`src/rtl/program_loader_pkg.sv`:
```
// Shared definitions for the boot-time program loader.
//   state_t        : loader FSM state encoding
//   MEM_SIZE_WORD  : MemSize code for a 32-bit access
//   MEM_RW_WRITE   : MemRW code for a write
package program_loader_pkg;

    typedef enum logic [2:0] {
        ST_IDLE    = 3'd0,
        ST_LEN_HI  = 3'd1,
        ST_LEN_LO  = 3'd2,
        ST_COLLECT = 3'd3,
        ST_WRITE   = 3'd4,
        ST_DONE    = 3'd5,
        ST_ERR     = 3'd6
    } state_t;

    localparam logic [1:0] MEM_SIZE_WORD = 2'b10;
    localparam logic       MEM_RW_WRITE  = 1'b0;

endpackage

```
`src/rtl/program_loader_if.sv`:
```
// Byte-stream and memory-write signals of the program loader.
//   RxData/RxValid/RxReady : incoming length-prefixed byte stream
//   MemAddr/MemData/MemMOV/MemRW/MemSize/MOC : memory write handshake
// modport master : the loader (accepts bytes, issues memory writes)
// modport slave  : the environment (byte source and memory)
interface program_loader_if;

    logic [7:0]  RxData;
    logic        RxValid;
    logic        RxReady;
    logic        MOC;
    logic [31:0] MemAddr;
    logic [31:0] MemData;
    logic        MemMOV;
    logic        MemRW;
    logic [1:0]  MemSize;

    modport master (
        input  RxData, RxValid, MOC,
        output RxReady, MemAddr, MemData, MemMOV, MemRW, MemSize
    );

    modport slave (
        output RxData, RxValid, MOC,
        input  RxReady, MemAddr, MemData, MemMOV, MemRW, MemSize
    );

endinterface

```
`src/rtl/loader_word_packer.sv`:
```
// Packs bytes into a big-endian 32-bit word, first byte in bits [31:24].
//   clk_sys   : clock
//   rst_b     : asynchronous reset, active-low
//   clear     : empty the word and restart at lane 0
//   byte_en   : insert byte_in at the current lane
//   byte_in   : byte to insert
//   word      : packed word; lanes not yet written read as zero
//   word_full : the byte being inserted this cycle completes the word
module loader_word_packer (
    input  logic        clk_sys,
    input  logic        rst_b,
    input  logic        clear,
    input  logic        byte_en,
    input  logic [7:0]  byte_in,
    output logic [31:0] word,
    output logic        word_full
);

    logic [1:0] lane;

    // Zero-fill of a short final word comes for free: the word is cleared
    // before each new word and only written lanes change.
    always_ff @(posedge clk_sys or negedge rst_b) begin
        if (!rst_b) begin
            word <= '0;
            lane <= '0;
        end else if (clear) begin
            word <= '0;
            lane <= '0;
        end else if (byte_en) begin
            case (lane)
                2'd0:    word[31:24] <= byte_in;
                2'd1:    word[23:16] <= byte_in;
                2'd2:    word[15:8]  <= byte_in;
                default: word[7:0]   <= byte_in;
            endcase
            lane <= lane + 2'd1;
        end
    end

    assign word_full = byte_en && (lane == 2'd3);

endmodule

```
`src/rtl/program_loader.sv`:
```
// Boot-time program loader. Takes a 16-bit big-endian length followed by
// that many image bytes, writes them as 32-bit words from address 0 and
// keeps the CPU in clear until the whole image is in memory.
//   CLK     : clock
//   CLR     : asynchronous reset, active-low
//   Start   : single-cycle pulse beginning a load
//   bus     : byte stream and memory write handshake (master side)
//   CpuHold : 1 keeps the CPU in clear
//   Done    : load completed (held until next Start)
//   Error   : load aborted (held until next Start)
//
// state      | meaning
// -----------+------------------------------------------------------
// ST_IDLE    | after reset, waiting for Start
// ST_LEN_HI  | accepting length byte [15:8]
// ST_LEN_LO  | accepting length byte [7:0], then range-check
// ST_COLLECT | accepting image bytes into the packer
// ST_WRITE   | MemMOV high, waiting for MOC or timeout
// ST_DONE    | image written, CPU released
// ST_ERR     | bad length or memory timeout, CPU held
module program_loader
    import program_loader_pkg::*;
#(
    parameter int unsigned MEM_BYTES   = 256,
    parameter int unsigned MOC_TIMEOUT = 15
) (
    input  logic             CLK,
    input  logic             CLR,
    input  logic             Start,
    program_loader_if.master bus,
    output logic             CpuHold,
    output logic             Done,
    output logic             Error
);

    localparam int unsigned      TMO_W    = $clog2(MOC_TIMEOUT + 1);
    localparam logic [TMO_W-1:0] TMO_LAST = TMO_W'(MOC_TIMEOUT - 1);

    state_t            state;
    state_t            state_nxt;
    logic [7:0]        len_hi;
    logic [15:0]       rem;
    logic [31:0]       addr;
    logic [TMO_W-1:0]  tmo;

    logic              rx_ready;
    logic              mov;
    logic              hold;
    logic              done_flag;
    logic              err_flag;
    logic              accept;
    logic              start_load;
    logic              write_ok;
    logic [15:0]       len_in;
    logic              pk_clear;
    logic              pk_byte_en;
    logic              pk_full;
    logic [31:0]       pk_word;

    assign accept     = bus.RxValid && rx_ready;
    assign start_load = Start && (state == ST_IDLE || state == ST_DONE || state == ST_ERR);
    assign write_ok   = (state == ST_WRITE) && bus.MOC;
    assign len_in     = {len_hi, bus.RxData};
    assign pk_clear   = start_load || write_ok;
    assign pk_byte_en = accept && (state == ST_COLLECT);

    loader_word_packer u_packer (
        .clk_sys   (CLK),
        .rst_b     (CLR),
        .clear     (pk_clear),
        .byte_en   (pk_byte_en),
        .byte_in   (bus.RxData),
        .word      (pk_word),
        .word_full (pk_full)
    );

    always_ff @(posedge CLK or negedge CLR) begin
        if (!CLR) begin
            state  <= ST_IDLE;
            len_hi <= '0;
            rem    <= '0;
            addr   <= '0;
            tmo    <= '0;
        end else begin
            state <= state_nxt;
            if (start_load) begin
                len_hi <= '0;
                rem    <= '0;
                addr   <= '0;
                tmo    <= '0;
            end
            case (state)
                ST_LEN_HI: if (accept) len_hi <= bus.RxData;
                ST_LEN_LO: if (accept) rem <= len_in;
                ST_COLLECT: begin
                    if (accept) begin
                        rem <= rem - 16'd1;
                        tmo <= '0;
                    end
                end
                ST_WRITE: begin
                    if (bus.MOC) begin
                        addr <= addr + 32'd4;
                        tmo  <= '0;
                    end else begin
                        tmo  <= tmo + TMO_W'(1);
                    end
                end
                default: ;
            endcase
        end
    end

    always_comb begin
        state_nxt = state;
        rx_ready  = 1'b0;
        mov       = 1'b0;
        hold      = 1'b1;
        done_flag = 1'b0;
        err_flag  = 1'b0;
        case (state)
            ST_IDLE: begin
                if (Start) state_nxt = ST_LEN_HI;
            end
            ST_LEN_HI: begin
                rx_ready = 1'b1;
                if (accept) state_nxt = ST_LEN_LO;
            end
            ST_LEN_LO: begin
                rx_ready = 1'b1;
                // Range check uses the incoming low byte so the decision
                // lands in the cycle right after the length completes.
                if (accept) begin
                    if (len_in == 16'd0)
                        state_nxt = ST_DONE;
                    else if (32'(len_in) > MEM_BYTES)
                        state_nxt = ST_ERR;
                    else
                        state_nxt = ST_COLLECT;
                end
            end
            ST_COLLECT: begin
                rx_ready = 1'b1;
                if (accept && (pk_full || rem == 16'd1)) state_nxt = ST_WRITE;
            end
            ST_WRITE: begin
                mov = 1'b1;
                // MOC is tested first so it wins over a coincident timeout.
                if (bus.MOC)
                    state_nxt = (rem != 16'd0) ? ST_COLLECT : ST_DONE;
                else if (tmo == TMO_LAST)
                    state_nxt = ST_ERR;
            end
            ST_DONE: begin
                hold      = 1'b0;
                done_flag = 1'b1;
                if (Start) state_nxt = ST_LEN_HI;
            end
            ST_ERR: begin
                err_flag = 1'b1;
                if (Start) state_nxt = ST_LEN_HI;
            end
            default: state_nxt = ST_IDLE;
        endcase
    end

    assign bus.RxReady = rx_ready;
    assign bus.MemMOV  = mov;
    assign bus.MemRW   = MEM_RW_WRITE;
    assign bus.MemSize = MEM_SIZE_WORD;
    assign bus.MemAddr = addr;
    assign bus.MemData = pk_word;
    assign CpuHold     = hold;
    assign Done        = done_flag;
    assign Error       = err_flag;

endmodule

```
`src/flat_wrapper.sv`:
```
// flat-port wrapper written by rule: the top's interface ports become plain ports
module program_loader_flat import program_loader_pkg::*;
#(
    parameter int unsigned MEM_BYTES   = 256,
    parameter int unsigned MOC_TIMEOUT = 15
)
  (CLK, CLR, Start, CpuHold, Done, Error, bus_RxData, bus_RxValid, bus_MOC, bus_RxReady, bus_MemAddr, bus_MemData, bus_MemMOV, bus_MemRW, bus_MemSize);
  program_loader_if bus_i ();
  input  logic CLK;
  input  logic CLR;
  input  logic Start;
  output logic CpuHold;
  output logic Done;
  output logic Error;
  input wire logic [$bits(bus_i.RxData)-1:0] bus_RxData;
  input wire logic [$bits(bus_i.RxValid)-1:0] bus_RxValid;
  input wire logic [$bits(bus_i.MOC)-1:0] bus_MOC;
  output wire logic [$bits(bus_i.RxReady)-1:0] bus_RxReady;
  output wire logic [$bits(bus_i.MemAddr)-1:0] bus_MemAddr;
  output wire logic [$bits(bus_i.MemData)-1:0] bus_MemData;
  output wire logic [$bits(bus_i.MemMOV)-1:0] bus_MemMOV;
  output wire logic [$bits(bus_i.MemRW)-1:0] bus_MemRW;
  output wire logic [$bits(bus_i.MemSize)-1:0] bus_MemSize;
  assign bus_i.RxData = bus_RxData;
  assign bus_i.RxValid = bus_RxValid;
  assign bus_i.MOC = bus_MOC;
  assign bus_RxReady = bus_i.RxReady;
  assign bus_MemAddr = bus_i.MemAddr;
  assign bus_MemData = bus_i.MemData;
  assign bus_MemMOV = bus_i.MemMOV;
  assign bus_MemRW = bus_i.MemRW;
  assign bus_MemSize = bus_i.MemSize;
  program_loader #(.MEM_BYTES(MEM_BYTES), .MOC_TIMEOUT(MOC_TIMEOUT)) u_core (.CLK(CLK), .CLR(CLR), .Start(Start), .bus(bus_i), .CpuHold(CpuHold), .Done(Done), .Error(Error));
endmodule
```
`config.mk`:
```
export PLATFORM = asap7
export DESIGN_NAME = program_loader_flat
export DESIGN_NICKNAME = d
export VERILOG_FILES = /design/src/rtl/program_loader_pkg.sv /design/src/rtl/program_loader_if.sv /design/src/rtl/loader_word_packer.sv /design/src/rtl/program_loader.sv /design/src/flat_wrapper.sv
export SDC_FILE = /design/constraint.sdc
export NUM_CORES = 1
export LEC_CHECK = 0
export ABC_CLOCK_PERIOD_IN_PS = 900
export BUFFER_PORTS_ARGS = -buffer_cell BUFx2_ASAP7_75t_R
export CORE_MARGIN = 1.5
export CORE_UTILIZATION = 35
export CORNER = WC
export CTS_CLUSTER_DIAMETER = 8
export CTS_CLUSTER_SIZE = 10
export DETAILED_ROUTE_END_ITERATION = 8
export GPL_ROUTABILITY_DRIVEN = 1
export GPL_TIMING_DRIVEN = 0
export HOLD_SLACK_MARGIN = 8.0
export PLACE_DENSITY = 0.66
export REMOVE_ABC_BUFFERS = 1
export SYNTH_ARGS = -nofsm -noshare
export SYNTH_HDL_FRONTEND = slang
export SYNTH_HIERARCHICAL = 1
export SYNTH_MINIMUM_KEEP_SIZE = 0
export SYNTH_SLANG_ARGS = --single-unit
```
`constraint.sdc`:
```
# times in ps, capacitances in fF
create_clock -name CLK -period 900 [get_ports CLK]
set_input_delay 180 -clock CLK [delete_from_list [all_inputs] [get_ports CLK]]
set_output_delay 180 -clock CLK [all_outputs]
set_load 2 [all_outputs]
```
=== After elaboration in Yosys (flattened, before gate mapping) ===
Index checks and enable logic that the tools add are counted.

* Flip-flop bits (word level): 97
* Input port bits: 13
* Output and inout bits: 72
* Word-level logic and storage cells: 95

* Reduce and logical (&&, ||, !) cells: 26
* Multiplexer cells: 37
* Equal/unequal tests: 17
* Add/sub/neg operators: 4
* Order comparisons: 1

{| class="wikitable"
|+ Operator list
! operator !! count
|-
| $mux W32 || 5
|-
| $mux W8 || 7
|-
| $mux W16 || 3
|-
| $add A32 B3 Y32 const B || 1
|-
| $pmux W16 S2 || 1
|-
| $mux W3 || 9
|-
| $eq A16 B1 Y1 const B || 1
|-
| $gt A16 B9 Y1 const B || 1
|-
| $logic_not A16 Y1 || 1
|-
| $reduce_bool A16 Y1 || 1
|-
| $sub A16 B1 Y16 const B || 1
|-
| $pmux W3 S5 || 1
|-
| $mux W4 || 3
|-
| $eq A3 B3 Y1 const B || 3
|-
| $reduce_or A3 Y1 || 3
|-
| $ne A2 B1 Y1 const B || 4
|-
| $pmux W4 S2 || 1
|-
| $reduce_and A2 Y1 || 4
|-
| $reduce_bool A2 Y1 || 4
|-
| $eq A3 B2 Y1 const B || 2
|-
| $logic_and A1 B1 Y1 || 6
|-
| $mux W1 || 5
|-
| $reduce_and A5 Y1 || 1
|-
| $add A4 B1 Y4 const B || 1
|-
| other kinds (11) || 16
|}

=== Depth between registers and ports, before layout ===
Gate-level depths: netlist of the first run.

* Depth in word-level cells: 10
* Mapped depth: 12
* Gate-level depth less buffers: 9

=== By module ===
Netlist of the first run, hierarchy kept.

{| class="wikitable"
|+ Modules (own cells, without submodules)
! module !! area an instance (sq um) !! instances !! cells each !! sequential area each (sq um)
|-
| program_loader || 58.407 || 1 || 440 || 23.882
|-
| loader_word_packer || 26.813 || 1 || 198 || 12.889
|}

=== Worst setup path before layout of the first run ===
Ideal clock, no wire load.

* Path kind: reg2reg
* From: reg u_core.state[1]
* To: reg u_core.state[1]
* Clock period less this slack: 657.2 ps
* Slack: 242.8 ps
* Required time: 865.1 ps
* Stages on the path, launching flop included: 13
* Data arrival time: 622.3 ps
* Library setup time: 34.9 ps
* Buffers on the path: 3
* Cell sequence: DFFASRHQNx1 > BUFx2 > INVx1 > BUFx2 > AND3x1 > NAND2x1 > INVx1 > AND3x1 > BUFx6f > OR4x1 > AO21x1 > NAND3x1 > OA31x2

* Longest elaborated chain between the ends: 10
* Elaborated cells between the ends (all ways): 22
* Classes of those cells: eq/ne (11); mux (2); reduce/logical (9)

{| class="wikitable"
|+ Ends and longest elaborated chain
! element !! RTL line !! RTL
|-
| start, declared || program_loader.sv:39 || <nowiki>state_t state;</nowiki>
|-
| start signal, assigned || program_loader.sv:85 || <nowiki>state <= state_nxt;</nowiki>
|-
| $eq A3 B1 Y1 (tied with other cells) || program_loader.sv:121 || <nowiki>case (state)</nowiki>
|-
| $reduce_or A3 Y1 (no line) || -- ||
|-
| $mux W1 || program_loader.sv:121 ||
|-
| $logic_and A1 B1 Y1 || program_loader.sv:60 || <nowiki>assign accept = bus.RxValid && rx_ready;</nowiki>
|-
| $logic_and A1 B1 Y1 (*) || program_loader.sv:65 || <nowiki>assign pk_byte_en = accept && (state == ST_COLLECT);</nowiki>
|-
| via u_core.pk_byte_en || program_loader.sv:56 || <nowiki>logic pk_byte_en;</nowiki>
|-
| $logic_and A1 B1 Y1 (*) || loader_word_packer.sv:41 || <nowiki>assign word_full = byte_en && (lane == 2'd3);</nowiki>
|-
| via u_core.pk_full || program_loader.sv:57 || <nowiki>logic pk_full;</nowiki>
|-
| $logic_or A1 B1 Y1 (*) || program_loader.sv:144 || <nowiki>if (accept && (pk_full || rem == 16'd1)) state_nxt = ST_WRITE;</nowiki>
|-
| $logic_and A1 B1 Y1 (*) || program_loader.sv:144 ||
|-
| $ne A2 B2 Y1 (no line) (*) || -- ||
|-
| $reduce_and A5 Y1 (no line) (*) || -- ||
|}

Mark *: on every way through the listed nets, which the timed path passes. The rest lies on a longest branch.
A chain may end at the register's enable or synchronous reset.

=== Worst setup path after layout of the first run ===
Ends and elaborated chain as after synthesis.

==> qor.yml, run 1 <==
clockBufferDepth: 2
fin_area_um2: 99.3
synthFlopType: "DFFASRHQNx1"
fp.dieH_um: 18.6
timing.final.crit_share_pct: 93.8
setup_tns_ps: 0
die_area_um2: 346
die_width_um: 18.6
grt_overflow: 0
cp-end-kind: "flip-flop"
stdcell_count: 913
area_growth_pct: 16.5
cts_tree: "built"
cpMaxStageDelayCell: "DFFASRHQNx1"
place_inst: 896
route.detailed.drc: 0
r2r_start: "u_core/state[1]"
required_ps: 980
power_w: 0.000402
crit_path_max_fanout: 17
drt_pass1_iterations: 6
hp-class: "input port to asynchronous set/reset pin"
period_minus_slack_ps: 844
syn_area_um2: 85.2
cp_slowest_stage_delay_ps: 146
root_buffer: "BUFx4"
cp.buffers_inverters: 2
fin_skew_ps: 7.65
rsz0062_at_grt: "false"
core_area_um2: 239
numClockSinks: 97
max-slew-margin-rel_pct: 5.00
start_kind: "flip-flop"
clk_pin_slew_ps: 47
core.rowCount: 57
tightestPinTransition_ps: 304
wire_per_inst_um: 2.16
synth_top_cell_area_share_pct: 43.1
drive_gt1_share_pct: 24.5
cp_top_family: "simple AND/OR/NAND/NOR gates"
leakage_nw: 1070
yosysMostFrequentCell: "INVx1"
start_util_pct: 35.6
synth-seq-cells: 97
dp_hpwl_um: 1440
ys_seq_area_share_pct: 43.1
grt_max_degree: 33
drt_iter0_drc: 200
synthTopCellsByCount: "118 x INVx1, 97 x DFFASRHQNx1, 34 x BUFx2"
insertion_delay_ps: 100
status: "completed"
wirelength_um: 1970
grt_pass1_vias: 5727
ant_nets: 0
route.vias.total: 6616
portBuffers: 81
setup_viol: 0
ys_warn_count: 34
crit_type: "flip-flop to flip-flop"
timing.fmax_ghz: 1.18
cts_hold_buf: 0
htreeDepth: 3
crit_path_frequent_cell: "AND3x1"
async_reset_ff_share_pct: 100
numCtsBuffers: 9
hold_violations: 0
io_pins: 85
cp.arrival_ps: 925
grt_pass1_wl_um: 3070
rr_endpoint: "u_core/state[1]"
irDropWorstVdd_v: 0.00157
diodes: 0
power_density_mw_per_mm2: 4050
synth_area_leaders: "DFFASRHQNx1 43%, INVx1 6.1%, OAI21x1 4.2%"
path_cells: "INVx1 -> AND3x1 -> NAND2x1 -> INVx2 -> AND3x1 -> OR4x1 -> AO21x1 -> AO31x2 -> OA31x2"
r2r_cells: 9
placed_area_um2: 97.1
yosys.area.top_type: "DFFASRHQNx1"
drv_cap: 0
ys_types: 40
nets: 807
maxSlewViolCount: 0
synthCells: 638
avgSynthCellArea_um2: 0.134
grt_use_total_pct: 6.81
place_congestion: 0.556
viasPerCell: 7.25
r2r_setup_slack_ps: 56
sequential cells by signal, indices dropped and copies added (netlist names):
register and count:
u_core/bus.MemAddr 32, u_core/len_hi 8, u_core/rem 16, u_core/state 3
u_core/tmo 4, u_core/u_packer/lane 2, u_core/u_packer/word 32
worst max-delay path by stage:
stage	depth (start not counted)	from	to
after CTS	9	u_core/state[1]	u_core/state[1]
final	9	u_core/state[1]	u_core/state[1]
after detailed placement	9	u_core/state[0]	u_core/state[1]
after global routing	9	u_core/state[1]	u_core/state[1]
after global placement	8	u_core/state[0]	u_core/u_packer/word[19]
after floorplan	8	u_core/state[0]	u_core/u_packer/word[19]
cells in the final DEF (no fill, tap or decap), types with 26 or more instances in the layout:
cell type / instances
DFFASRHQNx1: 97
TIEHIx1: 98
OR3x1: 26
OAI21x1: 31
AO21x1: 27
BUFx2: 82
AND3x1: 28
OR4x1: 30
INVx1: 116
NOR2x1: 30
through the flow:
step	hold WS (ps)	setup slack (ps)	utilization [%]
global placement	99.6	-241	39.8
global route	67.2	33.9	41.5
finish	75.8	55.8	41.5
CTS	73.2	13.7	41.5
floorplan	96.5	-32.7	-
detailed placement	100	-0.438	40.6
what timing repair did:
item,4_1_cts,5_1_grt
endpoints found under the setup margin,1,3
gates resized for setup,0,1
hold endpoints to repair,0,0
setup buffers,1,0
report_power, final:
part           internal, W  switching (W)  leakage [nW]
registers        0.0000987      0.0000267           182
clock network    0.0000186      0.0000375          26.1
logic            0.0000949       0.000125           862
layer usage:
layer / wire length (um) / vias up / GRT usage, %
M1: - / 2451 / -
M7: 0 / - / 0
M4: 197 / 52 / 2.28
M6: 0 / 0 / 0
M3: 933 / 419 / 12.9
M2: 794 / 3694 / 16.7
M5: 44 / 0 / 1.52
cells by family (layout without fill, tap and decap cells):
logic type / count (synthesis) / in the layout / synth area share (%)
and+or+nand+nor: 222 / 222 / 24.9
buffers and inverters: 160 / 224 / 10.0
other: 3 / 100 / 0.154
AOI/OAI and AO/OA: 150 / 150 / 20.6
DFF: 97 / 97 / 43.1
xor gates and xnor gates: 6 / 6 / 1.15
cell type report:
type / instances / area, um^2
Fill cell: 1219 / 140
Multi-Input combinational cell: 378 / 39.8
Sequential cell: 97 / 36.8
Timing Repair Buffer: 89 / 7.73
Inverter: 119 / 5.26
Tie cell: 100 / 4.37
Tap cell: 114 / 3.32
Clock inverter: 6 / 1.04
Clock buffer: 10 / 0.991
(Power assumes the default switching activity.)
==> run 2, diff against run 1 <==
--- a/config.mk
+++ b/config.mk
@@ -5,18 +5,18 @@
 export SDC_FILE = /design/constraint.sdc
 export NUM_CORES = 1
 export LEC_CHECK = 0
-export ABC_CLOCK_PERIOD_IN_PS = 900
+export ABC_AREA = 1
 export BUFFER_PORTS_ARGS = -buffer_cell BUFx2_ASAP7_75t_R
 export CORE_MARGIN = 1.5
 export CORE_UTILIZATION = 35
 export CORNER = WC
 export CTS_CLUSTER_DIAMETER = 8
-export CTS_CLUSTER_SIZE = 10
+export CTS_CLUSTER_SIZE = 8
 export DETAILED_ROUTE_END_ITERATION = 8
 export GPL_ROUTABILITY_DRIVEN = 1
 export GPL_TIMING_DRIVEN = 0
 export HOLD_SLACK_MARGIN = 8.0
-export PLACE_DENSITY = 0.66
+export PLACE_DENSITY = 0.65
 export REMOVE_ABC_BUFFERS = 1
 export SYNTH_ARGS = -nofsm -noshare
 export SYNTH_HDL_FRONTEND = slang
==> qor.yml, run 2 <==
async_reset_ff_share_pct: 100
timing.fmax_ghz: 1.28
yosysMostFrequentCell: "INVx1"
avgSynthCellArea_um2: 0.126
status: "completed"
grt_use_total_pct: 6.65
clk_pin_slew_ps: 50
nFillCells: 1500
grt_max_degree: 44
yosys.area.top_type: "DFFASRHQNx1"
clockBufferDepth: 2
fin_area_um2: 119
ant_nets: 0
numClockSinks: 97
io_pins: 85
die_area_um2: 408
synthTopCellsByCount: "139 x INVx1, 121 x OAI21x1, 120 x NAND2x1"
crit_path_max_fanout: 16
cts_tree: "built"
max-slew-margin-rel_pct: 6.29
nets: 1009
final_common_cell: "INVx1"
required_ps: 964
mostFrequentLayoutCells: "138 x INVx1, 121 x OAI21x1, 120 x NAND2x1, 109 x NOR2x1, 98 x TIEHIx1"
ys_seq_area_share_pct: 35.5
synth_top_cell_area_share_pct: 35.5
grt_pass1_vias: 6734
drt_iter0_drc: 179
leakage_nw: 1290
insertion_delay_ps: 100
syn_area_um2: 104
hold_violations: 0
synthCells: 821
ys_warn_count: 34
synth-seq-cells: 97
die_width_um: 20.2
maxSlewViolCount: 0
rsz0062_at_grt: "false"
synthFlopType: "DFFASRHQNx1"
drv_cap: 0
route.vias.total: 7373
post-route-util_pct: 40.8
root_buffer: "BUFx4"
power_density_mw_per_mm2: 4380
portBuffers: 81
irDropWorstVdd_v: 0.00234
htreeDepth: 3
multi_input_area_um2: 56.6
area_growth_pct: 15.1
grt_overflow: 0
core.rowCount: 63
crit_type: "flip-flop to flip-flop"
cp-end-kind: "flip-flop"
wire_per_inst_um: 1.98
wirelength_um: 2230
start_kind: "flip-flop"
r2r_start: "u_core/state[0]"
placed_area_um2: 116
synth_area_leaders: "DFFASRHQNx1 36%, OAI21x1 14%, NAND2x1 10%"
fin_skew_ps: 8.21
place_congestion: 0.542
r2r_setup_slack_ps: 119
hp-class: "input port to asynchronous set/reset pin"
tightestPinTransition_ps: 300
timing.final.crit_share_pct: 86.8
numCtsBuffers: 9
period_minus_slack_ps: 781
ys_types: 35
fp.dieH_um: 20.2
r2r_cells: 10
grt_pass1_wl_um: 3510
regArea_um2: 36.8
start_util_pct: 35.4
core_area_um2: 292
setup_viol: 0
drive_gt1_share_pct: 17.3
drt_pass1_iterations: 3
viasPerCell: 6.54
dp_hpwl_um: 1680
diodes: 0
cp.arrival_ps: 845
route.detailed.drc: 0
cts_hold_buf: 0
rr_endpoint: "u_core/u_packer/word[1]"
-- run 2: changes by cell type after synthesis, sizes merged, moves of 17 or more --
cell,previous run,this run
OR2,23,6
OA211,18,0
AO21,38,10
OAI21,31,121
NAND2,23,124
NAND3,2,33
AOI21,5,40
OR5,20,0
NOR2,30,112
INV,119,145
OR4,30,2
-- run 2: metrics by stage --
stage	power [W]	setup WS, ps	TNS (ps)	cells	hold WS (ps)
detailed placement	0.000457	-45.0	-1093	1100	82.6
CTS	0.000517	17.1	0	1117	73.2
floorplan	0.000400	119	0	883	79.5
finish	0.000522	119	0	1127	74.9
global placement	0.000450	-42.0	-1091	1090	82.0
global route	0.000547	88.6	0	1127	66.9
-- run 2: routing by layer --
layer  track usage [%]  wire length, um
M2                16.2              920
M5                1.20               44
M4                2.09              190
M7                   0                0
M6                   0                0
M3                13.0             1070
-- run 2: area by class of cell --
| cell class | instances | share of cell area (%) |
|---|---|---|
| inverter | 145 | 5.47 |
| multi-input combinational | 542 | 47.5 |
| tap | 126 | 3.08 |
| clock buffer | 10 | 0.942 |
| timing repair buffer | 101 | 7.67 |
| tie | 100 | 3.67 |
| sequential | 97 | 30.9 |
| clock inverter | 6 | 0.844 |
-- run 2: critical path: stages, from the launching register on --
cell and delay, ps:
DFFASRHQNx1 145, INVx2 50, NOR2x1 35, OAI21x1 132
NOR2x2 47, BUFx6f 46, INVx3 47, NAND2x2 69
INVx1 58, OAI21x1 72, OAI21x1 33
-- run 2: logic make-up (layout without fill, tap and decap cells) --
kind of cell	count (synthesis)	count (layout)	share of synthesized area, %
other cells	3	100	0.127
compound gates	198	198	22.1
simple gates	340	341	32.0
xor+xnor	3	3	0.465
flops	97	97	35.5
buf+inv	180	262	9.78
-- run 2: worst max-delay path by stage --
stage / to / from / depth (start not counted)
2_1_floorplan: u_core/u_packer/lane[1] / u_core/state[0] / 9
3_3_place_gp: u_core/u_packer/lane[1] / Start / 8
3_5_place_dp: u_core/u_packer/lane[1] / Start / 8
4_1_cts: u_core/u_packer/word[1] / u_core/state[0] / 9
5_1_grt: u_core/u_packer/lane[1] / u_core/state[0] / 10
6_report: u_core/u_packer/word[1] / u_core/state[0] / 10
-- run 2: where the power goes --
part | leakage [nW] | switching, W | internal (W)
sequential | 182 | 0.0000209 | 0.0000925
clock | 28.7 | 0.0000383 | 0.0000213
combinational | 1080 | 0.000234 | 0.000114
total | 1290 | 0.000293 | 0.000228
-- run 2: what timing repair did --
item	CTS	global route
cloned	1	0
pin swaps	0	1
gates resized for setup	0	0
endpoints found under the setup margin	33	17
setup buffers	0	6
==> run 3, diff against run 2 <==
--- a/config.mk
+++ b/config.mk
@@ -6,9 +6,10 @@
 export NUM_CORES = 1
 export LEC_CHECK = 0
 export ABC_AREA = 1
+export ABC_CLOCK_PERIOD_IN_PS = 900
 export BUFFER_PORTS_ARGS = -buffer_cell BUFx2_ASAP7_75t_R
 export CORE_MARGIN = 1.5
-export CORE_UTILIZATION = 35
+export CORE_UTILIZATION = 30
 export CORNER = WC
 export CTS_CLUSTER_DIAMETER = 8
 export CTS_CLUSTER_SIZE = 8
@@ -16,7 +17,7 @@
 export GPL_ROUTABILITY_DRIVEN = 1
 export GPL_TIMING_DRIVEN = 0
 export HOLD_SLACK_MARGIN = 8.0
-export PLACE_DENSITY = 0.65
+export PLACE_DENSITY = 0.59
 export REMOVE_ABC_BUFFERS = 1
 export SYNTH_ARGS = -nofsm -noshare
 export SYNTH_HDL_FRONTEND = slang
==> qor.yml, run 3 (synthesis gave the netlist of run 2 again) <==
status: "completed"
dp_hpwl_um: 1740
post-route-util_pct: 35.1
leakage_nw: 1270
htreeDepth: 3
core.rowCount: 68
wire_per_inst_um: 2.06
m2_length_um: 1010
drt_iter0_drc: 114
r2r_cells: 9
viasPerCell: 6.59
io_pins: 85
route.detailed.drc: 0
fin_area_um2: 119
placed_area_um2: 116
hold_ws_ps: 70.3
setup_ws_ps: 119
cts_tree: "built"
r2r_setup_slack_ps: 119
grt_use_total_pct: 6.21
pre_cts_ws_ps: -49.9
fp.dieH_um: 21.6
wirelength_um: 2330
core_area_um2: 340
cp.arrival_ps: 852
regArea_um2: 36.8
portBuffers: 81
crit_path_max_fanout: 16
diodes: 0
drv_cap: 0
required_ps: 971
timing.final.crit_share_pct: 86.8
numCtsBuffers: 9
grt_pass1_wl_um: 3640
route.vias.total: 7459
routed-wl-m3_um: 1090
nets: 1004
period_minus_slack_ps: 781
area_growth_pct: 15.2
numClockSinks: 97
mostFrequentLayoutCells: "138 x INVx1, 121 x OAI21x1, 120 x NAND2x1, 109 x NOR2x1, 98 x TIEHIx1"
drt_pass1_iterations: 4
timing.fmax_ghz: 1.28
wl_m4_um: 186
irDropWorstVdd_v: 0.00191
fin_skew_ps: 9.24
max-slew-margin-rel_pct: 4.77
rr_endpoint: "u_core/u_packer/word[7]"
nFillCells: 1677
place_congestion: 0.553
hold_violations: 0
hp-class: "input port to asynchronous set/reset pin"
drive_gt1_share_pct: 16.9
insertion_delay_ps: 104
start_util_pct: 30.4
cp-end-kind: "flip-flop"
die_area_um2: 465
crit_type: "flip-flop to flip-flop"
grt_overflow: 0
root_buffer: "BUFx4"
setup_viol: 0
power_density_mw_per_mm2: 4370
clk_pin_slew_ps: 52
highest_layer: "M5"
start_kind: "flip-flop"
tightestPinTransition_ps: 305
grt_pass1_vias: 6679
r2r_start: "u_core/state[0]"
final_common_cell: "INVx1"
cts-resized-gates: 0
multi_input_area_um2: 56.6
rsz0062_at_grt: "false"
die_width_um: 21.6
maxSlewViolCount: 0
grt_max_degree: 45
ant_nets: 0
clockBufferDepth: 2
-- run 3: changes by cell type in the layout (fill, tap and decap cells not counted), sizes merged --
cell	change
BUF	-6
CKINVDC	+1
-- run 3: stage by stage --
stage                     instances  TNS, ps  total power [W]
after floorplan                 883        0         0.000400
after global placement         1100    -1467         0.000452
after detailed placement       1109    -1305         0.000458
after CTS                      1126        0         0.000520
after global routing           1132        0         0.000547
final                          1132        0         0.000521
-- run 3: worst max-delay path by stage --
stage               startpoint                      end  cells past startpoint
2_1_floorplan  u_core/state[0]  u_core/u_packer/lane[1]                      9
3_3_place_gp   u_core/state[0]  u_core/u_packer/lane[1]                      9
3_5_place_dp   u_core/state[0]  u_core/u_packer/word[7]                      9
4_1_cts        u_core/state[0]  u_core/u_packer/word[7]                      9
5_1_grt        u_core/state[0]  u_core/u_packer/lane[1]                      9
6_report       u_core/state[0]  u_core/u_packer/word[7]                      9
-- run 3: what timing repair did --
action	CTS	global route
setup buffers	0	2
pin swaps	0	1
hold buffers	0	0
endpoints found under the setup margin	33	33
gates cloned	1	0
-- run 3: layout make-up --
class	instances	share of cell area, %
clock buffers	9	0.770
clock inverters	7	1.24
inverters	145	5.47
multi-input cells	542	47.5
flip-flops and latches	97	30.8
well taps	136	3.33
tie cells	100	3.67
repair buffers	96	7.24
-- run 3: critical path, cell delays in order, from the launching register on --
cell and delay (ps):
DFFASRHQNx1 146, INVx2 51, NOR2x1 37, OAI21x1 135, NOR2x2 63, INVx3 67
NAND2x2 71, INVx1 57, OAI21x1 72, OAI21x1 34
-- run 3: routing by layer --
layer  track usage [%]  vias to the layer above
M5                1.15                        0
M6                   0                        0
M1                   -                     2825
M3                11.8                      349
M7                   0                        -
M4                1.98                       57
M2                15.4                     4228
-- run 3: power by group --
part            total, W  internal, W  leakage, nW  switching (W)
logic           0.000346     0.000111         1060       0.000234
clock network  0.0000611    0.0000194         29.6      0.0000417
registers       0.000114    0.0000925          182      0.0000208
